Note: the PDK is modified. The flow below ran on IHP SG13G2 with a modified .lib file, in which the cells' delays, pin capacitances and power were randomly rescaled. The results are therefore not those of the original IHP SG13G2. The other PDK files (.lef, .gds, wire RC) are unchanged.

**config.mk**
```make
export PLATFORM = ihp-sg13g2
export DESIGN_NAME = ps2_host_tx_flat
export DESIGN_NICKNAME = d
export VERILOG_FILES = /design/src/rtl/ps2_pkg.sv /design/src/rtl/ps2_host_tx_if.sv /design/src/rtl/ps2_line_sync.sv /design/src/rtl/ps2_host_tx.sv /design/src/flat_wrapper.sv
export SDC_FILE = /design/constraint.sdc
export NUM_CORES = 1
export LEC_CHECK = 0
export BUFFER_PORTS_ARGS = -buffer_cell sg13g2_buf_2
export CORE_MARGIN = 25
export CORE_UTILIZATION = 25
export DETAILED_ROUTE_END_ITERATION = 12
export LIB_FILES = /design/modified/sg13g2_stdcell_typ_1p20V_25C.lib
export MAX_ROUTING_LAYER = Metal4
export PLACE_DENSITY = 0.43
export SLEW_MARGIN = 5
export SYNTH_ARGS = -nofsm -noshare
export SYNTH_HDL_FRONTEND = slang
export SYNTH_HIERARCHICAL = 1
export SYNTH_SLANG_ARGS = --single-unit
```
**constraint.sdc**
```tcl
create_clock -name clk -period 1.2 [get_ports clk]
set_input_delay 0.12 -clock clk [delete_from_list [all_inputs] [get_ports clk]]
set_output_delay 0.12 -clock clk [all_outputs]
set_load 0.05 [all_outputs]
```
**src/rtl/ps2_pkg.sv**
```systemverilog
// ps2_pkg: types and constants shared by the PS/2 host transmitter and the
// receive path of the keyboard controller.
//   ps2_tx_state_e  - transmitter FSM states
//   PS2_CMD_*       - common host-to-device command bytes
//   PS2_ACK_BYTE    - byte the keyboard returns after accepting a command
//   PS2_FRAME_BITS  - start + 8 data + parity + stop/ack slot
package ps2_pkg;

    typedef enum logic [2:0] {
        ST_IDLE,
        ST_INHIBIT,
        ST_START,
        ST_SHIFT,
        ST_STOP,
        ST_ACK,
        ST_WAIT_IDLE
    } ps2_tx_state_e;

    localparam logic [7:0] PS2_CMD_SET_LEDS = 8'hED;
    localparam logic [7:0] PS2_CMD_RESET    = 8'hFF;
    localparam logic [7:0] PS2_CMD_ENABLE   = 8'hF4;
    localparam logic [7:0] PS2_ACK_BYTE     = 8'hFA;

    localparam int PS2_FRAME_BITS = 11;

    // Odd parity bit for a PS/2 data byte.
    function automatic logic ps2_parity(input logic [7:0] b);
        return ~^b;
    endfunction

endpackage

```
**src/rtl/ps2_host_tx_if.sv**
```systemverilog
// ps2_host_tx_if: command handshake between the keyboard controller and the
// PS/2 host transmitter.
//   tx_data/tx_valid  - command byte and request (master -> slave)
//   tx_ready          - transmitter idle, request will be taken
//   tx_done/tx_err    - one-cycle completion / failure pulses
//   busy              - a frame is in progress (receive path ignores the bus)
interface ps2_host_tx_if;
    import ps2_pkg::*;

    logic [7:0] tx_data;
    logic       tx_valid;
    logic       tx_ready;
    logic       tx_done;
    logic       tx_err;
    logic       busy;

    modport master (
        output tx_data, tx_valid,
        input  tx_ready, tx_done, tx_err, busy
    );

    modport slave (
        input  tx_data, tx_valid,
        output tx_ready, tx_done, tx_err, busy
    );

endinterface

```
**src/rtl/ps2_line_sync.sv**
```systemverilog
// ps2_line_sync: brings the raw PS/2 clock and data pins into the clk domain
// and flags falling edges of the PS/2 clock.
//   clk, rst    - system clock, asynchronous active-low reset
//   clk_pin     - raw PS/2 clock pin level
//   data_pin    - raw PS/2 data pin level
//   clk_s       - synchronized PS/2 clock
//   data_s      - synchronized PS/2 data
//   clk_fe      - PS/2 clock falling edge, acted on at the third clk edge
//                 after the pin falls
module ps2_line_sync (
    input  logic clk,
    input  logic rst,
    input  logic clk_pin,
    input  logic data_pin,
    output logic clk_s,
    output logic data_s,
    output logic clk_fe
);

    logic [1:0] clk_ff;
    logic [1:0] data_ff;
    logic       clk_prev;

    // Idle bus level is high, so resetting to 1 avoids a spurious edge
    // right after reset.
    always_ff @(posedge clk or negedge rst) begin
        if (!rst) begin
            clk_ff   <= 2'b11;
            data_ff  <= 2'b11;
            clk_prev <= 1'b1;
        end else begin
            clk_ff   <= {clk_ff[0], clk_pin};
            data_ff  <= {data_ff[0], data_pin};
            clk_prev <= clk_ff[1];
        end
    end

    assign clk_s  = clk_ff[1];
    assign data_s = data_ff[1];
    assign clk_fe = clk_prev & ~clk_ff[1];

endmodule

```
**src/rtl/ps2_host_tx.sv**
```systemverilog
// ps2_host_tx: host-to-device PS/2 transmitter. Sends one command byte per
// request over the shared open-drain ps2_clk/ps2_data lines; the lines are
// only ever pulled low through the *_oe enables, the tri-states live above.
//   clk, rst          - system clock, asynchronous active-low reset
//   tx                - command handshake (slave side of ps2_host_tx_if)
//   ps2_clk_in        - raw PS/2 clock pin level
//   ps2_data_in       - raw PS/2 data pin level
//   ps2_clk_oe        - 1 = pull PS/2 clock low
//   ps2_data_oe       - 1 = pull PS/2 data low
module ps2_host_tx
    import ps2_pkg::*;
#(
    parameter int INHIBIT_CYCLES = 10000,
    parameter int TIMEOUT_CYCLES = 2000000
) (
    input  logic              clk,
    input  logic              rst,
    ps2_host_tx_if.slave      tx,
    input  logic              ps2_clk_in,
    input  logic              ps2_data_in,
    output logic              ps2_clk_oe,
    output logic              ps2_data_oe
);

    localparam int IW = $clog2(INHIBIT_CYCLES + 1);
    localparam int TW = $clog2(TIMEOUT_CYCLES + 1);

    ps2_tx_state_e state, state_d;
    logic [IW-1:0] inh_cnt, inh_cnt_d;
    logic [TW-1:0] to_cnt, to_cnt_d;
    logic [3:0]    bit_cnt, bit_cnt_d;
    logic [8:0]    shift, shift_d;
    logic          clk_oe_q, clk_oe_d;
    logic          data_oe_q, data_oe_d;
    logic          done_q, done_d;
    logic          err_q, err_d;
    logic          timed;

    logic clk_s, data_s, clk_fe;

    ps2_line_sync u_sync (
        .clk      (clk),
        .rst      (rst),
        .clk_pin  (ps2_clk_in),
        .data_pin (ps2_data_in),
        .clk_s    (clk_s),
        .data_s   (data_s),
        .clk_fe   (clk_fe)
    );

    always_ff @(posedge clk or negedge rst) begin
        if (!rst) begin
            state     <= ST_IDLE;
            inh_cnt   <= '0;
            to_cnt    <= '0;
            bit_cnt   <= '0;
            shift     <= '0;
            clk_oe_q  <= 1'b0;
            data_oe_q <= 1'b0;
            done_q    <= 1'b0;
            err_q     <= 1'b0;
        end else begin
            state     <= state_d;
            inh_cnt   <= inh_cnt_d;
            to_cnt    <= to_cnt_d;
            bit_cnt   <= bit_cnt_d;
            shift     <= shift_d;
            clk_oe_q  <= clk_oe_d;
            data_oe_q <= data_oe_d;
            done_q    <= done_d;
            err_q     <= err_d;
        end
    end

    // The line enables are registered alongside the state so the pins never
    // see decode glitches; each branch sets the level for the next cycle.
    always_comb begin
        state_d   = state;
        inh_cnt_d = inh_cnt;
        to_cnt_d  = to_cnt;
        bit_cnt_d = bit_cnt;
        shift_d   = shift;
        clk_oe_d  = clk_oe_q;
        data_oe_d = data_oe_q;
        done_d    = 1'b0;
        err_d     = 1'b0;

        timed = (state == ST_START) || (state == ST_SHIFT) || (state == ST_STOP) ||
                (state == ST_ACK)   || (state == ST_WAIT_IDLE);

        // Saturating watchdog from clock release to the end of the ACK.
        if (timed && (to_cnt != TW'(TIMEOUT_CYCLES)))
            to_cnt_d = to_cnt + 1'b1;

        case (state)
            ST_IDLE: begin
                inh_cnt_d = '0;
                to_cnt_d  = '0;
                bit_cnt_d = '0;
                clk_oe_d  = 1'b0;
                data_oe_d = 1'b0;
                if (tx.tx_valid) begin
                    shift_d   = {ps2_parity(tx.tx_data), tx.tx_data};
                    state_d   = ST_INHIBIT;
                    clk_oe_d  = 1'b1;
                    // A one-cycle inhibit is also its own last cycle.
                    data_oe_d = (INHIBIT_CYCLES <= 1);
                end
            end

            ST_INHIBIT: begin
                if (inh_cnt != IW'(INHIBIT_CYCLES))
                    inh_cnt_d = inh_cnt + 1'b1;
                if (inh_cnt >= IW'(INHIBIT_CYCLES - 1)) begin
                    // Release the clock; the start bit (data low) stays.
                    state_d   = ST_START;
                    clk_oe_d  = 1'b0;
                    data_oe_d = 1'b1;
                    to_cnt_d  = '0;
                end else if (inh_cnt == IW'(INHIBIT_CYCLES - 2)) begin
                    // Start bit goes out during the final inhibit cycle.
                    data_oe_d = 1'b1;
                end
            end

            ST_START: begin
                if (clk_fe) begin
                    data_oe_d = ~shift[0];
                    bit_cnt_d = 4'd1;
                    state_d   = ST_SHIFT;
                end
            end

            ST_SHIFT: begin
                if (clk_fe) begin
                    data_oe_d = ~shift[bit_cnt];
                    bit_cnt_d = bit_cnt + 4'd1;
                    // bit_cnt 8 is the parity bit, the last one we drive.
                    if (bit_cnt == 4'd8)
                        state_d = ST_STOP;
                end
            end

            ST_STOP: begin
                if (clk_fe) begin
                    data_oe_d = 1'b0;
                    bit_cnt_d = bit_cnt + 4'd1;
                    state_d   = ST_ACK;
                end
            end

            ST_ACK: begin
                if (clk_fe) begin
                    bit_cnt_d = bit_cnt + 4'd1;
                    if (!data_s) begin
                        state_d = ST_WAIT_IDLE;
                    end else begin
                        err_d   = 1'b1;
                        state_d = ST_IDLE;
                    end
                end
            end

            ST_WAIT_IDLE: begin
                if (clk_s && data_s) begin
                    done_d  = 1'b1;
                    state_d = ST_IDLE;
                end
            end

            default: begin
                state_d   = ST_IDLE;
                clk_oe_d  = 1'b0;
                data_oe_d = 1'b0;
            end
        endcase

        // Timeout overrides whatever the edge logic decided this cycle.
        if (timed && (to_cnt_d == TW'(TIMEOUT_CYCLES))) begin
            state_d   = ST_IDLE;
            clk_oe_d  = 1'b0;
            data_oe_d = 1'b0;
            done_d    = 1'b0;
            err_d     = 1'b1;
        end
    end

    assign ps2_clk_oe  = clk_oe_q;
    assign ps2_data_oe = data_oe_q;

    assign tx.tx_ready = (state == ST_IDLE);
    assign tx.busy     = (state != ST_IDLE);
    assign tx.tx_done  = done_q;
    assign tx.tx_err   = err_q;

endmodule

```
**src/flat_wrapper.sv**
```systemverilog
// flat-port wrapper written by rule: the top's interface ports become plain ports
module ps2_host_tx_flat import ps2_pkg::*;
#(
    parameter int INHIBIT_CYCLES = 10000,
    parameter int TIMEOUT_CYCLES = 2000000
)
  (clk, rst, ps2_clk_in, ps2_data_in, ps2_clk_oe, ps2_data_oe, tx_tx_data, tx_tx_valid, tx_tx_ready, tx_tx_done, tx_tx_err, tx_busy);
  ps2_host_tx_if tx_i ();
  input  logic clk;
  input  logic rst;
  input  logic ps2_clk_in;
  input  logic ps2_data_in;
  output logic ps2_clk_oe;
  output logic ps2_data_oe;
  input wire logic [$bits(tx_i.tx_data)-1:0] tx_tx_data;
  input wire logic [$bits(tx_i.tx_valid)-1:0] tx_tx_valid;
  output wire logic [$bits(tx_i.tx_ready)-1:0] tx_tx_ready;
  output wire logic [$bits(tx_i.tx_done)-1:0] tx_tx_done;
  output wire logic [$bits(tx_i.tx_err)-1:0] tx_tx_err;
  output wire logic [$bits(tx_i.busy)-1:0] tx_busy;
  assign tx_i.tx_data = tx_tx_data;
  assign tx_i.tx_valid = tx_tx_valid;
  assign tx_tx_ready = tx_i.tx_ready;
  assign tx_tx_done = tx_i.tx_done;
  assign tx_tx_err = tx_i.tx_err;
  assign tx_busy = tx_i.busy;
  ps2_host_tx #(.INHIBIT_CYCLES(INHIBIT_CYCLES), .TIMEOUT_CYCLES(TIMEOUT_CYCLES)) u_core (.clk(clk), .rst(rst), .tx(tx_i), .ps2_clk_in(ps2_clk_in), .ps2_data_in(ps2_data_in), .ps2_clk_oe(ps2_clk_oe), .ps2_data_oe(ps2_data_oe));
endmodule
```
**ihp-sg13g2_excerpts/config.mk**
```make
# Some lines of ihp-sg13g2/config.mk
# A value set with ?= is a default, which the design's own settings replace.
export DONT_USE_CELLS += \
sg13g2_lgcp_1 \
sg13g2_sighold \
sg13g2_slgcp_1 \
sg13g2_dfrbp_2
export MIN_ROUTING_LAYER    ?= Metal2
export MAX_ROUTING_LAYER    ?= Metal5
```
**ihp-sg13g2_excerpts/tech.lef**
```lef
# Some lines of ihp-sg13g2/lef/sg13g2_tech.lef
LAYER Metal2
  TYPE ROUTING ;
  DIRECTION VERTICAL ;
  PITCH 0.48 ;
  WIDTH 0.20 ;
END Metal2
LAYER Metal3
  TYPE ROUTING ;
  DIRECTION HORIZONTAL ;
  PITCH 0.42 ;
  WIDTH 0.20 ;
END Metal3
LAYER Metal4
  TYPE ROUTING ;
  DIRECTION VERTICAL ;
  PITCH 0.48 ;
  WIDTH 0.20 ;
END Metal4
LAYER Metal5
  TYPE ROUTING ;
  DIRECTION HORIZONTAL ;
  PITCH 0.42 ;
  WIDTH 0.20 ;
END Metal5
# Some lines of ihp-sg13g2/lef/sg13g2_stdcell.lef
SITE CoreSite
  CLASS CORE ;
  SIZE 0.48 BY 3.78 ;
END CoreSite
```
**ihp-sg13g2_excerpts/setRC.tcl**
```tcl
# Some lines of ihp-sg13g2/setRC.tcl
# Resistance in kohm and capacitance in pF, per um of wire. Final timing uses extracted values instead.
set_layer_rc -layer Metal2 -resistance 2.53519E-03 -capacitance 1.69121E-04
set_layer_rc -layer Metal3 -resistance 1.54329E-03 -capacitance 1.82832E-04
set_layer_rc -layer Metal4 -resistance 6.31424E-04 -capacitance 1.66454E-04
set_layer_rc -layer Metal5 -resistance 6.84051E-04 -capacitance 8.57431E-05
set_wire_rc -signal -resistance 2.07259E-03 -capacitance 1.73072E-04
set_wire_rc -clock -resistance 2.48603E-03 -capacitance 1.44812E-04
```
**ihp-sg13g2_excerpts/modified/cells.lib**
```liberty
/* modified .lib (not the original values) */
/* An excerpt, not the whole library; the values are the modified ones that the flow read. Cells:
   for some kinds of gate, the type with the most total area after synthesis of the first run. Some
   cells of the worst setup path after synthesis of the first run are included. Delay tables are
   given for some arcs of that path, cut to the rows and columns near its slews and loads. Where
   several tables fit an arc's edges, the slowest sets its delay; tables that set no delay on this
   path are left out. The other tables are samples, cut to their first index points. Other cells,
   attributes and tables are omitted. */
/* /design/modified/sg13g2_stdcell_typ_1p20V_25C.lib (modified) */
library (sg13g2_stdcell_typ_1p20V_25C) {
  delay_model : table_lookup;
  capacitive_load_unit (1,pf);
  leakage_power_unit : "1pW";
  time_unit : "1ns";
  voltage_unit : "1V";
  nom_voltage : 1.2;
  power_lut_template (POWER_7x7ds1) {
    variable_1 : input_transition_time;
    variable_2 : total_output_net_capacitance;
  }
  lu_table_template (TIMING_DELAY_7x7ds1) {
    variable_1 : input_net_transition;
    variable_2 : total_output_net_capacitance;
  }
  power_lut_template (passive_POWER_7x1ds1) {
    variable_1 : input_transition_time;
  }
  cell (sg13g2_a21oi_1) {
    area : 9.072;
    cell_leakage_power : 182.018;
    pin (Y) {
      direction : "output";
      function : "!((A1*A2)+B1)";
      timing () {
        related_pin : "A1";
        timing_sense : negative_unate;
        timing_type : combinational;
        cell_rise (TIMING_DELAY_7x7ds1) {
          index_1 ("0.0186, 0.0966, 0.174");
          index_2 ("0.001, 0.0234, 0.039");
          values ( \
            "0.0361209, 0.137601, 0.206927", \
            "0.0559388, 0.162595, 0.232247", \
            "0.0667872, 0.183608, 0.254146" \
          );
        }
      }
    }
    pin (A1) {
      direction : "input";
      capacitance : 0.00427977;
    }
    pin (A2) {
      direction : "input";
      capacitance : 0.00433028;
    }
    pin (B1) {
      direction : "input";
      capacitance : 0.00408717;
    }
  }
  cell (sg13g2_and3_2) {
    area : 12.7008;
    pin (X) {
      direction : "output";
      function : "(A*B*C)";
      timing () {
        related_pin : "C";
        timing_sense : positive_unate;
        timing_type : combinational;
        cell_rise (TIMING_DELAY_7x7ds1) {
          index_1 ("0.0186, 0.0966, 0.174, 0.3294");
          index_2 ("0.001, 0.0468");
          values ( \
            "0.11876, 0.203225", \
            "0.147281, 0.232009", \
            "0.16902, 0.254929", \
            "0.203337, 0.29248" \
          );
        }
      }
    }
    pin (A) {
      direction : "input";
      capacitance : 0.00334634;
    }
    pin (B) {
      direction : "input";
      capacitance : 0.00330639;
    }
    pin (C) {
      direction : "input";
      capacitance : 0.00331147;
    }
  }
  cell (sg13g2_and4_1) {
    area : 14.5152;
    cell_leakage_power : 230.902;
    pin (X) {
      direction : "output";
      function : "(A*B*C*D)";
    }
    pin (A) {
      direction : "input";
      capacitance : 0.0031044;
    }
    pin (B) {
      direction : "input";
      capacitance : 0.00326948;
    }
    pin (C) {
      direction : "input";
      capacitance : 0.00326346;
    }
    pin (D) {
      direction : "input";
      capacitance : 0.00327389;
    }
  }
  cell (sg13g2_buf_1) {
    area : 7.2576;
    cell_leakage_power : 169.888;
    pin (X) {
      direction : "output";
      function : "A";
      timing () {
        related_pin : "A";
        timing_sense : positive_unate;
        timing_type : combinational;
        cell_rise (TIMING_DELAY_7x7ds1) {
          index_1 ("0.0186, 0.0966, 0.174");
          index_2 ("0.001, 0.0234");
          values ( \
            "0.0308146, 0.0714953", \
            "0.0514441, 0.0925214", \
            "0.0643486, 0.105883" \
          );
        }
      }
    }
    pin (A) {
      direction : "input";
      capacitance : 0.00289714;
    }
  }
  cell (sg13g2_dfrbpq_1) {
    area : 48.9888;
    cell_leakage_power : 903.613;
    pin (Q) {
      direction : "output";
      function : "IQ";
      timing () {
        related_pin : "CLK";
        timing_sense : non_unate;
        timing_type : rising_edge;
        cell_rise (TIMING_DELAY_7x7ds1) {
          index_1 ("0.0186, 0.0966, 0.174");
          index_2 ("0.001, 0.0234");
          values ( \
            "0.101603, 0.144011", \
            "0.126024, 0.168806", \
            "0.142709, 0.185413" \
          );
        }
      }
    }
    pin (CLK) {
      direction : "input";
      capacitance : 0.0025758;
      internal_power () {
        rise_power (passive_POWER_7x1ds1) {
          index_1 ("0.0186, 0.0966");
          values ( \
            "0.00983165, 0.00948784" \
          );
        }
      }
    }
    pin (D) {
      direction : "input";
      capacitance : 0.00132025;
    }
    pin (RESET_B) {
      direction : "input";
      capacitance : 0.00473059;
    }
    ff (IQ,IQN) {
      clear : "RESET_B'";
      clocked_on : "CLK";
      next_state : "D";
    }
  }
  cell (sg13g2_inv_1) {
    area : 5.4432;
    cell_leakage_power : 166.328;
    pin (Y) {
      direction : "output";
      function : "!(A)";
      timing () {
        related_pin : "A";
        timing_sense : negative_unate;
        timing_type : combinational;
        cell_rise (TIMING_DELAY_7x7ds1) {
          index_1 ("0.0186, 0.0966");
          index_2 ("0.001, 0.0234, 0.039");
          values ( \
            "0.013984, 0.0577299, 0.0871332", \
            "0.0270867, 0.0866177, 0.117193" \
          );
        }
      }
    }
    pin (A) {
      direction : "input";
      capacitance : 0.00395708;
    }
  }
  cell (sg13g2_mux2_1) {
    area : 18.144;
    cell_leakage_power : 645.408;
    pin (X) {
      direction : "output";
      function : "(!S*A0)+(S*A1)";
      timing () {
        related_pin : "S";
        timing_sense : negative_unate;
        timing_type : combinational;
        when : "(A0 * !A1)";
        cell_fall (TIMING_DELAY_7x7ds1) {
          index_1 ("0.0186, 0.0966");
          index_2 ("0.001, 0.0234, 0.039");
          values ( \
            "0.099797, 0.147372, 0.173384", \
            "0.123834, 0.171358, 0.197457" \
          );
        }
      }
    }
    pin (A0) {
      direction : "input";
      capacitance : 0.00278055;
    }
    pin (A1) {
      direction : "input";
      capacitance : 0.00288461;
    }
    pin (S) {
      direction : "input";
      capacitance : 0.00505031;
    }
  }
  cell (sg13g2_nand2_1) {
    area : 7.2576;
    cell_leakage_power : 177.115;
    pin (Y) {
      direction : "output";
      function : "!(A*B)";
    }
    pin (A) {
      direction : "input";
      capacitance : 0.00265506;
    }
    pin (B) {
      direction : "input";
      capacitance : 0.00273987;
    }
  }
  cell (sg13g2_nand4_1) {
    area : 10.8864;
    pin (Y) {
      direction : "output";
      function : "!(A*B*C*D)";
      timing () {
        related_pin : "D";
        timing_sense : negative_unate;
        timing_type : combinational;
        cell_fall (TIMING_DELAY_7x7ds1) {
          index_1 ("0.0186, 0.0966, 0.174");
          index_2 ("0.001, 0.0234");
          values ( \
            "0.085445, 0.268717", \
            "0.112058, 0.298685", \
            "0.130295, 0.322839" \
          );
        }
      }
    }
    pin (A) {
      direction : "input";
      capacitance : 0.00264135;
    }
    pin (B) {
      direction : "input";
      capacitance : 0.00276951;
    }
    pin (C) {
      direction : "input";
      capacitance : 0.00278674;
    }
    pin (D) {
      direction : "input";
      capacitance : 0.00275939;
    }
  }
  cell (sg13g2_nor2_1) {
    area : 7.2576;
    cell_leakage_power : 166.676;
    pin (Y) {
      direction : "output";
      function : "!(A+B)";
      internal_power () {
        related_pin : "B";
        rise_power (POWER_7x7ds1) {
          index_1 ("0.0186, 0.0966");
          index_2 ("0.001, 0.0234");
          values ( \
            "0.00169615, 0.0020134", \
            "0.00163281, 0.00182107" \
          );
        }
      }
    }
    pin (A) {
      direction : "input";
      capacitance : 0.00282783;
    }
    pin (B) {
      direction : "input";
      capacitance : 0.00271473;
    }
  }
  cell (sg13g2_nor4_2) {
    area : 21.7728;
    pin (Y) {
      direction : "output";
      function : "!(A+B+C+D)";
      timing () {
        related_pin : "C";
        timing_sense : negative_unate;
        timing_type : combinational;
        cell_rise (TIMING_DELAY_7x7ds1) {
          index_1 ("0.0186, 0.0966, 0.174");
          index_2 ("0.001, 0.0468, 0.078");
          values ( \
            "0.08783, 0.351846, 0.52891", \
            "0.110558, 0.376924, 0.554524", \
            "0.125837, 0.40024, 0.57807" \
          );
        }
      }
    }
    pin (A) {
      direction : "input";
      capacitance : 0.00535576;
    }
    pin (B) {
      direction : "input";
      capacitance : 0.00531696;
    }
    pin (C) {
      direction : "input";
      capacitance : 0.00527502;
    }
    pin (D) {
      direction : "input";
      capacitance : 0.00514659;
    }
  }
  cell (sg13g2_o21ai_1) {
    area : 9.072;
    cell_leakage_power : 265.944;
    pin (Y) {
      direction : "output";
      function : "!((A1+A2)*B1)";
      timing () {
        related_pin : "A1";
        timing_sense : negative_unate;
        timing_type : combinational;
        cell_rise (TIMING_DELAY_7x7ds1) {
          index_1 ("0.0186, 0.0966, 0.174");
          index_2 ("0.001, 0.0234");
          values ( \
            "0.0568153, 0.190083", \
            "0.0810461, 0.217627", \
            "0.0968014, 0.2412" \
          );
        }
      }
    }
    pin (A1) {
      direction : "input";
      capacitance : 0.00350641;
    }
    pin (A2) {
      direction : "input";
      capacitance : 0.00347422;
    }
    pin (B1) {
      direction : "input";
      capacitance : 0.00333802;
    }
  }
  cell (sg13g2_or2_1) {
    area : 9.072;
    cell_leakage_power : 250.471;
    pin (X) {
      direction : "output";
      function : "(A+B)";
      timing () {
        related_pin : "A";
        timing_sense : positive_unate;
        timing_type : combinational;
        cell_fall (TIMING_DELAY_7x7ds1) {
          index_1 ("0.0966, 0.174, 0.3294, 0.6408");
          index_2 ("0.001, 0.0234");
          values ( \
            "0.0793572, 0.121913", \
            "0.0926867, 0.136336", \
            "0.112018, 0.157888", \
            "0.13865, 0.189156" \
          );
        }
      }
    }
    pin (A) {
      direction : "input";
      capacitance : 0.00246875;
    }
    pin (B) {
      direction : "input";
      capacitance : 0.00229712;
    }
  }
  cell (sg13g2_xnor2_1) {
    area : 14.5152;
    cell_leakage_power : 299.941;
    pin (Y) {
      direction : "output";
      function : "!(A^B)";
      timing () {
        related_pin : "A";
        timing_sense : non_unate;
        timing_type : combinational;
        cell_rise (TIMING_DELAY_7x7ds1) {
          index_1 ("0.0186, 0.0966");
          index_2 ("0.001, 0.0234, 0.039");
          values ( \
            "0.0402531, 0.137947, 0.204497", \
            "0.060634, 0.161751, 0.22857" \
          );
        }
      }
      internal_power () {
        related_pin : "B";
        rise_power (POWER_7x7ds1) {
          index_1 ("0.0186, 0.0966");
          index_2 ("0.001, 0.0234, 0.039");
          values ( \
            "0.00525008, 0.00522826, 0.00510915", \
            "0.00502753, 0.00513158, 0.00510629" \
          );
        }
      }
    }
    pin (A) {
      direction : "input";
      capacitance : 0.00708346;
    }
    pin (B) {
      direction : "input";
      capacitance : 0.00641127;
    }
  }
}
```
(results with the modified .lib)
== Cells and area after synthesis of the first run, for the excerpt's cell types ==
Instances and area
  dfrbpq_1: count 60, area of all instances 2939.3 um2
  nor2_1: count 53, area of all instances 384.7 um2
  xnor2_1: count 17, area of all instances 246.8 um2
  mux2_1: count 13, area of all instances 235.9 um2
  nand2_1: count 27, area of all instances 196.0 um2
  a21oi_1: count 21, area of all instances 190.5 um2
  o21ai_1: count 18, area of all instances 163.3 um2
  nand4_1: count 13, area of all instances 141.5 um2
  inv_1: count 22, area of all instances 119.8 um2
  buf_1: count 11, area of all instances 79.8 um2
  and4_1: count 5, area of all instances 72.6 um2
  nor4_2: count 3, area of all instances 65.3 um2
  or2_1: count 4, area of all instances 36.3 um2
  and3_2: count 1, area of all instances 12.7 um2
  types not in the excerpt (17): count 102, area of all instances 1153.6 um2
  total: count 370, area of all instances 6038.0 um2

== Cell delays on the worst setup path before layout of the first run ==
Ideal clock, no wire load.
Start of the path
  path kind: reg2reg
  launch clock arrival: 0.0000 ns
Arc by arc
  dfrbpq_1: timing arc CLK to Q, edges rise to rise, input slew 0.0000 ns, fanout 6, output load 0.0218 pF, arc delay 0.1351 ns
  nand4_1: timing arc D to Y, edges rise to fall, input slew 0.0630 ns, fanout 4, output load 0.0160 pF, arc delay 0.2244 ns
  or2_1: timing arc A to X, edges fall to fall, input slew 0.2145 ns, fanout 3, output load 0.0106 pF, arc delay 0.1168 ns
  nor4_2: timing arc C to Y, edges fall to rise, input slew 0.0347 ns, fanout 3, output load 0.0127 pF, arc delay 0.1599 ns
  and3_2: timing arc C to X, edges rise to rise, input slew 0.1667 ns, fanout 4, output load 0.0150 pF, arc delay 0.1932 ns
  nand4_1: timing arc D to Y, edges rise to fall, input slew 0.0554 ns, fanout 2, output load 0.0090 pF, arc delay 0.1643 ns
  nor2_1: timing arc B to Y, edges fall to rise, input slew 0.1410 ns, fanout 1, output load 0.0051 pF, arc delay 0.0903 ns
  mux2_1: timing arc S to X, edges rise to fall, input slew 0.0781 ns, fanout 1, output load 0.0013 pF, arc delay 0.1188 ns
At the end point
  arrival time: 1.2029 ns
  required time: 1.1230 ns
  slack: -0.0799 ns

(results with the modified .lib)
==> results of run 1 <==
routing by layer:
layer   GRT usage [%]  vias up
Metal2           9.18     1216
Metal5              -        -
Metal3           6.33       40
Metal1              -     1567
Metal4              0        0
registers in the layout (all words and copies together), names as in the netlist:
name / cells
u_core/ps2_data_oe: 1
u_core/shift: 9
u_core/ps2_clk_oe: 1
u_core/u_sync/clk_ff: 2
u_core/inh_cnt: 14
u_core/tx.tx_err: 1
u_core/u_sync/clk_prev: 1
u_core/to_cnt: 21
u_core/state: 3
u_core/bit_cnt: 4
u_core/tx.tx_done: 1
u_core/u_sync/data_ff: 2
worst max path at each step:
stage	start	end	slack, ns	cells after the start
after floorplan	u_core/to_cnt[1]$_DFF_PN0_	u_core/to_cnt[20]$_DFF_PN0_	-0.01	7
after global placement	u_core/state[2]$_DFFE_PN0P_	u_core/tx.tx_done$_DFF_PN0_	-0.04	9
after detailed placement	u_core/state[2]$_DFFE_PN0P_	u_core/tx.tx_done$_DFF_PN0_	-0.07	9
after CTS	u_core/state[2]$_DFFE_PN0P_	u_core/tx.tx_done$_DFF_PN0_	-0.02	9
after global routing	u_core/to_cnt[2]$_DFF_PN0_	u_core/state[1]$_DFFE_PN0P_	-0.04	10
final	u_core/to_cnt[2]$_DFF_PN0_	u_core/state[1]$_DFFE_PN0P_	0.06	10
power by group through the flow:
stage	clock network (mW)	registers, mW	logic (mW)
after floorplan	0	2.41	0.0247
after global placement	0	2.41	0.0767
after detailed placement	0	2.41	0.0778
after CTS	2.53	2.40	0.0812
after global routing	2.61	2.40	0.0888
final	2.47	2.40	0.0790
what timing repair did:
item | 4_1_cts | 5_1_grt
pin swaps | 0 | 10
hold buffers | 2 | 0
endpoints found under the hold margin | 2 | 0
gates cloned | 0 | 0
setup buffers | 0 | 11
setup endpoints to repair | 7 | 12
gates resized for setup | 2 | 7
cell usage after synthesis:
master,n,area [sq um]
a21o_1,7,88.9
a21oi_1,21,191
a221oi_1,1,14.5
a22oi_1,9,97.6
and2_1,7,63.5
and3_1,2,25.4
and3_2,1,12.7
and4_1,5,72.6
buf_1,11,79.8
buf_2,1,9.07
dfrbpq_1,60,2940
inv_1,22,120
mux2_1,13,236
mux4_1,2,76.2
nand2_1,27,196
nand2b_1,7,63.5
nand3_1,19,172
nand3b_1,1,12.7
nand4_1,13,142
nor2_1,53,385
nor2_2,2,21.8
nor2b_1,3,27.2
nor2b_2,1,12.7
nor3_1,13,118
nor4_1,11,120
nor4_2,3,65.3
o21ai_1,18,163
or2_1,4,36.3
or3_1,1,12.7
xnor2_1,17,247
xor2_1,15,218
cells by family (layout without fill, tap and decap cells):
kind of cell    count (synthesis)  in the layout  share of synthesized area, %
compound gates                 56             56                          9.19
mux                            15             15                          5.17
flops                          60             60                          48.7
simple gates                  173            173                          25.8
xor+xnor                       32             32                          7.69
buf+inv                        34            147                          3.46
stage by stage:
stage	cell area, sq um	setup slack (ns)	util [%]
6_report	7580	0.0589	32.4
5_1_grt	7580	-0.0429	32.4
4_1_cts	7480	-0.0170	32.0
3_5_place_dp	6650	-0.0706	28.5
3_3_place_gp	6650	-0.0433	28.5
2_1_floorplan	6040	-0.0107	-
cell usage in the layout (no fill, tap or decap):
cell | netlist | layout
a221oi_1 | 1 | 1
a21oi_2 | 0 | 2
nand3b_1 | 1 | 1
buf_8 | 0 | 1
buf_1 | 11 | 83
or3_1 | 1 | 1
nor2b_2 | 1 | 1
a21o_1 | 7 | 7
nor4_2 | 3 | 4
buf_16 | 0 | 16
nor2_2 | 2 | 2
nand2_1 | 27 | 27
buf_4 | 0 | 1
o21ai_1 | 18 | 18
xor2_1 | 15 | 15
mux4_1 | 2 | 2
a21oi_1 | 21 | 19
buf_2 | 1 | 22
and3_2 | 1 | 1
nor2b_1 | 3 | 3
dfrbpq_2 | 0 | 2
a22oi_1 | 9 | 9
nor4_1 | 11 | 10
and3_1 | 2 | 2
nor2_1 | 53 | 53
xnor2_1 | 17 | 17
or2_1 | 4 | 3
or2_2 | 0 | 1
nand3_1 | 19 | 19
dlygate4sd3_1 | 0 | 2
nand2b_1 | 7 | 7
and2_1 | 7 | 7
mux2_1 | 13 | 13
nand4_1 | 13 | 13
nor3_1 | 13 | 12
inv_1 | 22 | 22
dfrbpq_1 | 60 | 58
and4_1 | 5 | 5
nor3_2 | 0 | 1
final cells by class:
type,instances,area share [%]
inverters,22,1.58
clock buffers,21,10.3
repair buffers,104,10.8
flip-flops and latches,60,38.8
multi-input cells,276,38.5
==> impl_metrics.tcl, run 1 <==
set metrics [dict create \
    metal3_length_mm 5.10 \
    vias_per_cell 5.84 \
    num_io_pins 19 \
    period_minus_slack_ns 1.14 \
    antenna_found_initial 0 \
    highest_layer "Metal4" \
    violations "fanout limit" \
    period_share_pct 95.1 \
    drtIter0Drc 111 \
    max_cap_violations 0 \
    synth_cell_type_count 31 \
    path_cells "nand4_1, buf_2, nor2_2, nand4_1, buf_1, nor4_2, nor4_2, nor4_2, buf_2, o21ai_1" \
    syn_area_sq_um 6040 \
    finClkSkew_ns 0.00381 \
    ys_seq_elements 60 \
    grt.total_usage_pct 5.27 \
    ff2ff_path_depth 10 \
    power.total_mw 4.95 \
    routed_wl_mm 11.1 \
    sequentialPowerShare_pct 48.5 \
    die_y_um 205 \
    worst_path_max_delay_cell "nand4_1" \
    syn_inst 370 \
    layout.cells.non_filler 483 \
    outcome "finished, violations left" \
    required_ns 1.31 \
    vias 2823 \
    path_buf_inv 3 \
    setup-tns-final_ns 0 \
    worstReg2RegEnd "u_core/state[1]$_DFFE_PN0P_" \
    rrSetupSlack_ns 0.06 \
    slew_violations 0 \
    clock_latency_ns 0.19 \
    power_switching_uw 891 \
    clock_sinks 60 \
    wl_metal4_um 119 \
    clockPowerShare_pct 49.9 \
    root_buffer "buf_8" \
    crit_family "simple AND/OR/NAND/NOR gates" \
    yosys_warnings 5 \
    tap_cells 0 \
    clockBufferDepth 2 \
    dp_cells 449 \
    antenna_cells 0 \
    first_pass_iters 4 \
    grt_max_degree 17 \
    fin_hold_ws_ns 0.0573 \
    hold_path.class "input port to asynchronous set/reset pin" \
    powerDensity_nw_per_um2 653 \
    coreArea_sq_um 23400 \
    multi_input_area_sq_um 2920 \
    cp_common_cell "nor4_2" \
    clock.fmax_mhz 876 \
    rsz0062_at_grt "yes" \
    htreeDepth 4 \
    grt_pass1_vias 2976 \
    internal_power_mw 4.06 \
    syn_avg_cell_area_sq_um 16.3 \
    row_count 40 \
    grt_overflow 0 \
    fp.dieW_um 205 \
    switching_share_pct 18.0 \
    area_growth_pct 25.6 \
    dp_hpwl_mm 8.39 \
    synth_nets 383 \
    wl_metal2_mm 5.91 \
    drv_fanout 1 \
    power_frac_comb_pct 1.6 \
    dieArea_sq_um 42200 \
    r2r-start "u_core/to_cnt[2]$_DFF_PN0_" \
    crit_fanout 7 \
    grt_pass1_wl_mm 18.2 \
    nNetsFinal 494 \
    cts_tree "built" \
    antenna_left 0 \
    crit_type "register to register" \
    max_stage_delay_ns 0.16 \
    io_buffers 18 \
    hold_violations 0 \
    final-seq-area_sq_um 2940 \
    relSlewSlack_pct 88.8 \
    gp_congestion 0.579 \
    post_drt_wl_per_cell_um 23.0 \
    setup_viol 0 \
    drc 0 \
    ys_seq_area_share_pct 48.7 \
    leakagePower_nw 2070 \
    layout-drive-gt1-share_pct 11.2 \
    cts_made_buffers 17 \
    arrival_ns 1.25 \
    vdd.ir_drop.worst_uv 5960 \
    clk_pin_slew_ns 0.02 \
    fillerInstances 1572 \
    max_slew.worst_pin.slew_ns 0.280 \
    end_kind "register" \
    critPathLaunchType "register" \
    initial_core_util_pct 25.8 \
]
No activity file was read; power rests on OpenSTA's default activity.
==> run 2: changes to the inputs <==
--- a/config.mk
+++ b/config.mk
@@ -13,3 +13,3 @@
 export MAX_ROUTING_LAYER = Metal4
-export PLACE_DENSITY = 0.43
+export PLACE_DENSITY = 0.42
 export SLEW_MARGIN = 5
@@ -17,3 +17,2 @@
 export SYNTH_HDL_FRONTEND = slang
-export SYNTH_HIERARCHICAL = 1
 export SYNTH_SLANG_ARGS = --single-unit
==> constraint.sdc (replaced) <==
create_clock -name clk -period 1.5 [get_ports clk]
set_input_delay 0.225 -clock clk [delete_from_list [all_inputs] [get_ports clk]]
set_output_delay 0.225 -clock clk [all_outputs]
set_load 0.05 [all_outputs]
(results with the modified .lib)
==> impl_metrics.tcl, run 2 <==
set metrics [dict create \
    outcome "finished, violations left" \
    violations "fanout limit" \
    worstReg2RegEnd "u_core.ps2_data_oe$_DFFE_PN0P_" \
    grt.total_usage_pct 5.07 \
    r2r-start "u_core.state[1]$_DFFE_PN0P_" \
    synthSimpleGateAreaFrac_pct 27.6 \
    synth-compound-area-share_pct 7.73 \
    rsz0062_at_grt "yes" \
    netlist.area_leader.share_pct 48.5 \
    synth_cell_type_count 29 \
    end_kind "register" \
    final-seq-area_sq_um 2940 \
    crit_fanout 8 \
    max_cap_violations 0 \
    top_register "u_core.to_cnt" \
    synthMuxAreaShare_pct 3.95 \
    clock_latency_ns 0.20 \
    clockBufferDepth 2 \
    path_cells "o21ai_1, nor4_2, buf_1, nand3_1, a221oi_1, nor2b_1, a221oi_1, nand3b_1" \
    synth.most_common_cell "dfrbpq_1" \
    coreArea_sq_um 23400 \
    drc 0 \
    critPathLaunchType "register" \
    critical_path.endpoint "u_core.ps2_data_oe$_DFFE_PN0P_" \
    period_share_pct 88.9 \
    drtIter0Drc 88 \
    crit_type "register to register" \
    syn_inst 369 \
    postCtsHoldBufs 0 \
    required_ns 1.60 \
    antenna_found_initial 0 \
    crit_start "u_core.state[1]$_DFFE_PN0P_" \
    power.total_mw 5.72 \
    ys_seq_elements 60 \
    dpl_cell_area_sq_um 6400 \
    layout_commonest_cell "dfrbpq_1" \
    hold_path.class "input port to register" \
    routed_wl_mm 11.0 \
    fin_area_sq_um 7200 \
    initial_core_util_pct 25.8 \
    max_stage_delay_ns 0.19 \
    cp_common_cell "a221oi_1" \
    synth_xor_xnor_area_share_pct 9.35 \
    die_y_um 206 \
    grt_overflow 0 \
    syn_area_sq_um 6060 \
    num_io_pins 19 \
    gp_congestion 0.573 \
    max_slew.worst_pin.slew_ns 0.320 \
    yosysTopAreaCell "dfrbpq_1" \
    antenna_cells 0 \
    vias_per_cell 6.21 \
    grt_max_degree 17 \
    drv_fanout 1 \
    grt_pass1_wl_mm 17.7 \
    slew_violations 0 \
    clk_pin_slew_ns 0.02 \
    postLayoutCoreUtil_pct 30.7 \
    ys_top_cells_by_count "dfrbpq_1, nor2_1, nand2_1, nand3_1" \
    arrival_ns 1.44 \
    period_minus_slack_ns 1.33 \
    fp.dieW_um 206 \
    ys_seq_area_share_pct 48.5 \
    hold_violations 0 \
    synth_nets 382 \
    row_count 40 \
    synth_comb_area_leader "simple AND/OR/NAND/NOR gates" \
    yosys-top-cells-area "dfrbpq_1, nor2_1, xnor2_1" \
    mostFrequentLayoutCells "dfrbpq_1, nor2_1, buf_1" \
    rrSetupSlack_ns 0.17 \
    relSlewSlack_pct 87.3 \
    yosys_warnings 1 \
    vias 2695 \
    cts_tree "built" \
    nNetsFinal 445 \
    area_growth_pct 18.8 \
    syn_avg_cell_area_sq_um 16.4 \
    finClkSkew_ns 0.0209 \
    largest_reg_flops 21 \
    setup_viol 0 \
    leakagePower_nw 2140 \
    powerDensity_nw_per_um2 795 \
    vdd.ir_drop.worst_uv 10500 \
    htreeDepth 4 \
    first_pass_iters 4 \
    yosys_most_used_dff "dfrbpq_1" \
    grt_pass1_vias 2841 \
    ff2ff_path_depth 8 \
    post_drt_wl_per_cell_um 25.3 \
    fillerInstances 1568 \
    dieArea_sq_um 42300 \
    antenna_left 0 \
    root_buffer "buf_8" \
    dp_hpwl_mm 8.44 \
    clock.fmax_mhz 750 \
    tap_cells 0 \
    multi_input_area_sq_um 2940 \
    worst_path_max_delay_cell "nor4_2" \
    clock_sinks 60 \
    cts_made_buffers 17 \
    reg_top3 "u_core.to_cnt: 21 flops, u_core.inh_cnt: 14 flops, u_core.shift: 9 flops" \
    io_buffers 18 \
    layout-drive-gt1-share_pct 9.68 \
]
-- run 2: cell count changes in the layout (fill, tap and decap cells not counted), sizes merged, moves of 5 or more --
cell	previous run	this run
nand3b	1	6
or4	0	5
a21oi	21	15
nand3	19	25
xnor2	17	22
nor4	14	8
buf	123	74
nand2	27	35
nor2	55	45
and3	3	8
-- run 2: kinds of logic after synthesis --
logic type | after synthesis
flops | 60
simple gates | 182
buf+inv | 29
compound gates | 48
mux | 11
xor+xnor | 39
-- run 2: what timing repair did --
item | in CTS | in global routing
setup buffers | 0 | 3
endpoints found under the setup margin | 0 | 3
resized for setup | 0 | 0
-- run 2: final cells by class --
type	count	area share [%]
timing repair buffer	53	5.93
inverter	20	1.51
multi-input combinational	280	40.9
clock buffer	21	10.8
sequential	60	40.8
-- run 2: report_power, final --
group	switching (mW)	internal [mW]
registers	0.206	2.30
logic	0.810	0.431
clock network	0.672	1.31
-- run 2: how the worst min path moves through the flow --
stage	startpoint	endpoint	slack (ns)	cells after the start
finish	ps2_clk_in	u_core.u_sync.clk_ff[0]$_DFF_PN1_	0.10	2
global route	ps2_clk_in	u_core.u_sync.clk_ff[0]$_DFF_PN1_	0.1	2
CTS	ps2_data_in	u_core.u_sync.data_ff[0]$_DFF_PN1_	0.09	2
detailed placement	u_core.u_sync.clk_ff[0]$_DFF_PN1_	u_core.u_sync.clk_ff[1]$_DFF_PN1_	0.12	0
global placement	u_core.u_sync.clk_ff[0]$_DFF_PN1_	u_core.u_sync.clk_ff[1]$_DFF_PN1_	0.12	0
floorplan	u_core.u_sync.clk_ff[0]$_DFF_PN1_	u_core.u_sync.clk_ff[1]$_DFF_PN1_	0.12	0
-- run 2: metrics by stage --
| stage | setup WS [ns] | setup TNS (ns) | cells | hold slack (ns) |
|---|---|---|---|---|
| after global routing | -0.0190 | -0.0190 | 434 | 0.0998 |
| after floorplan | 0.195 | 0 | 369 | 0.118 |
| after CTS | 0.124 | 0 | 431 | 0.0881 |
| after detailed placement | 0.125 | 0 | 410 | 0.119 |
| after global placement | 0.192 | 0 | 410 | 0.119 |
| final | 0.166 | 0 | 434 | 0.104 |
-- run 2: critical path: cells and delay by family (launching register included) --
kind,cells,cell delay (ns)
AO/OA/AOI/OAI,3,0.44
AND/OR/NAND/NOR,4,0.54
flip-flops,1,0.16
buffers and inverters,1,0.11
-- run 2: layer usage --
layer | vias to the layer above | wire (um) | track usage (%)
Metal1 | 1461 | - | -
Metal2 | 1216 | 5780 | 8.74
Metal3 | 18 | 5140 | 6.17
Metal4 | 0 | 80 | 0
Metal5 | - | 0 | -
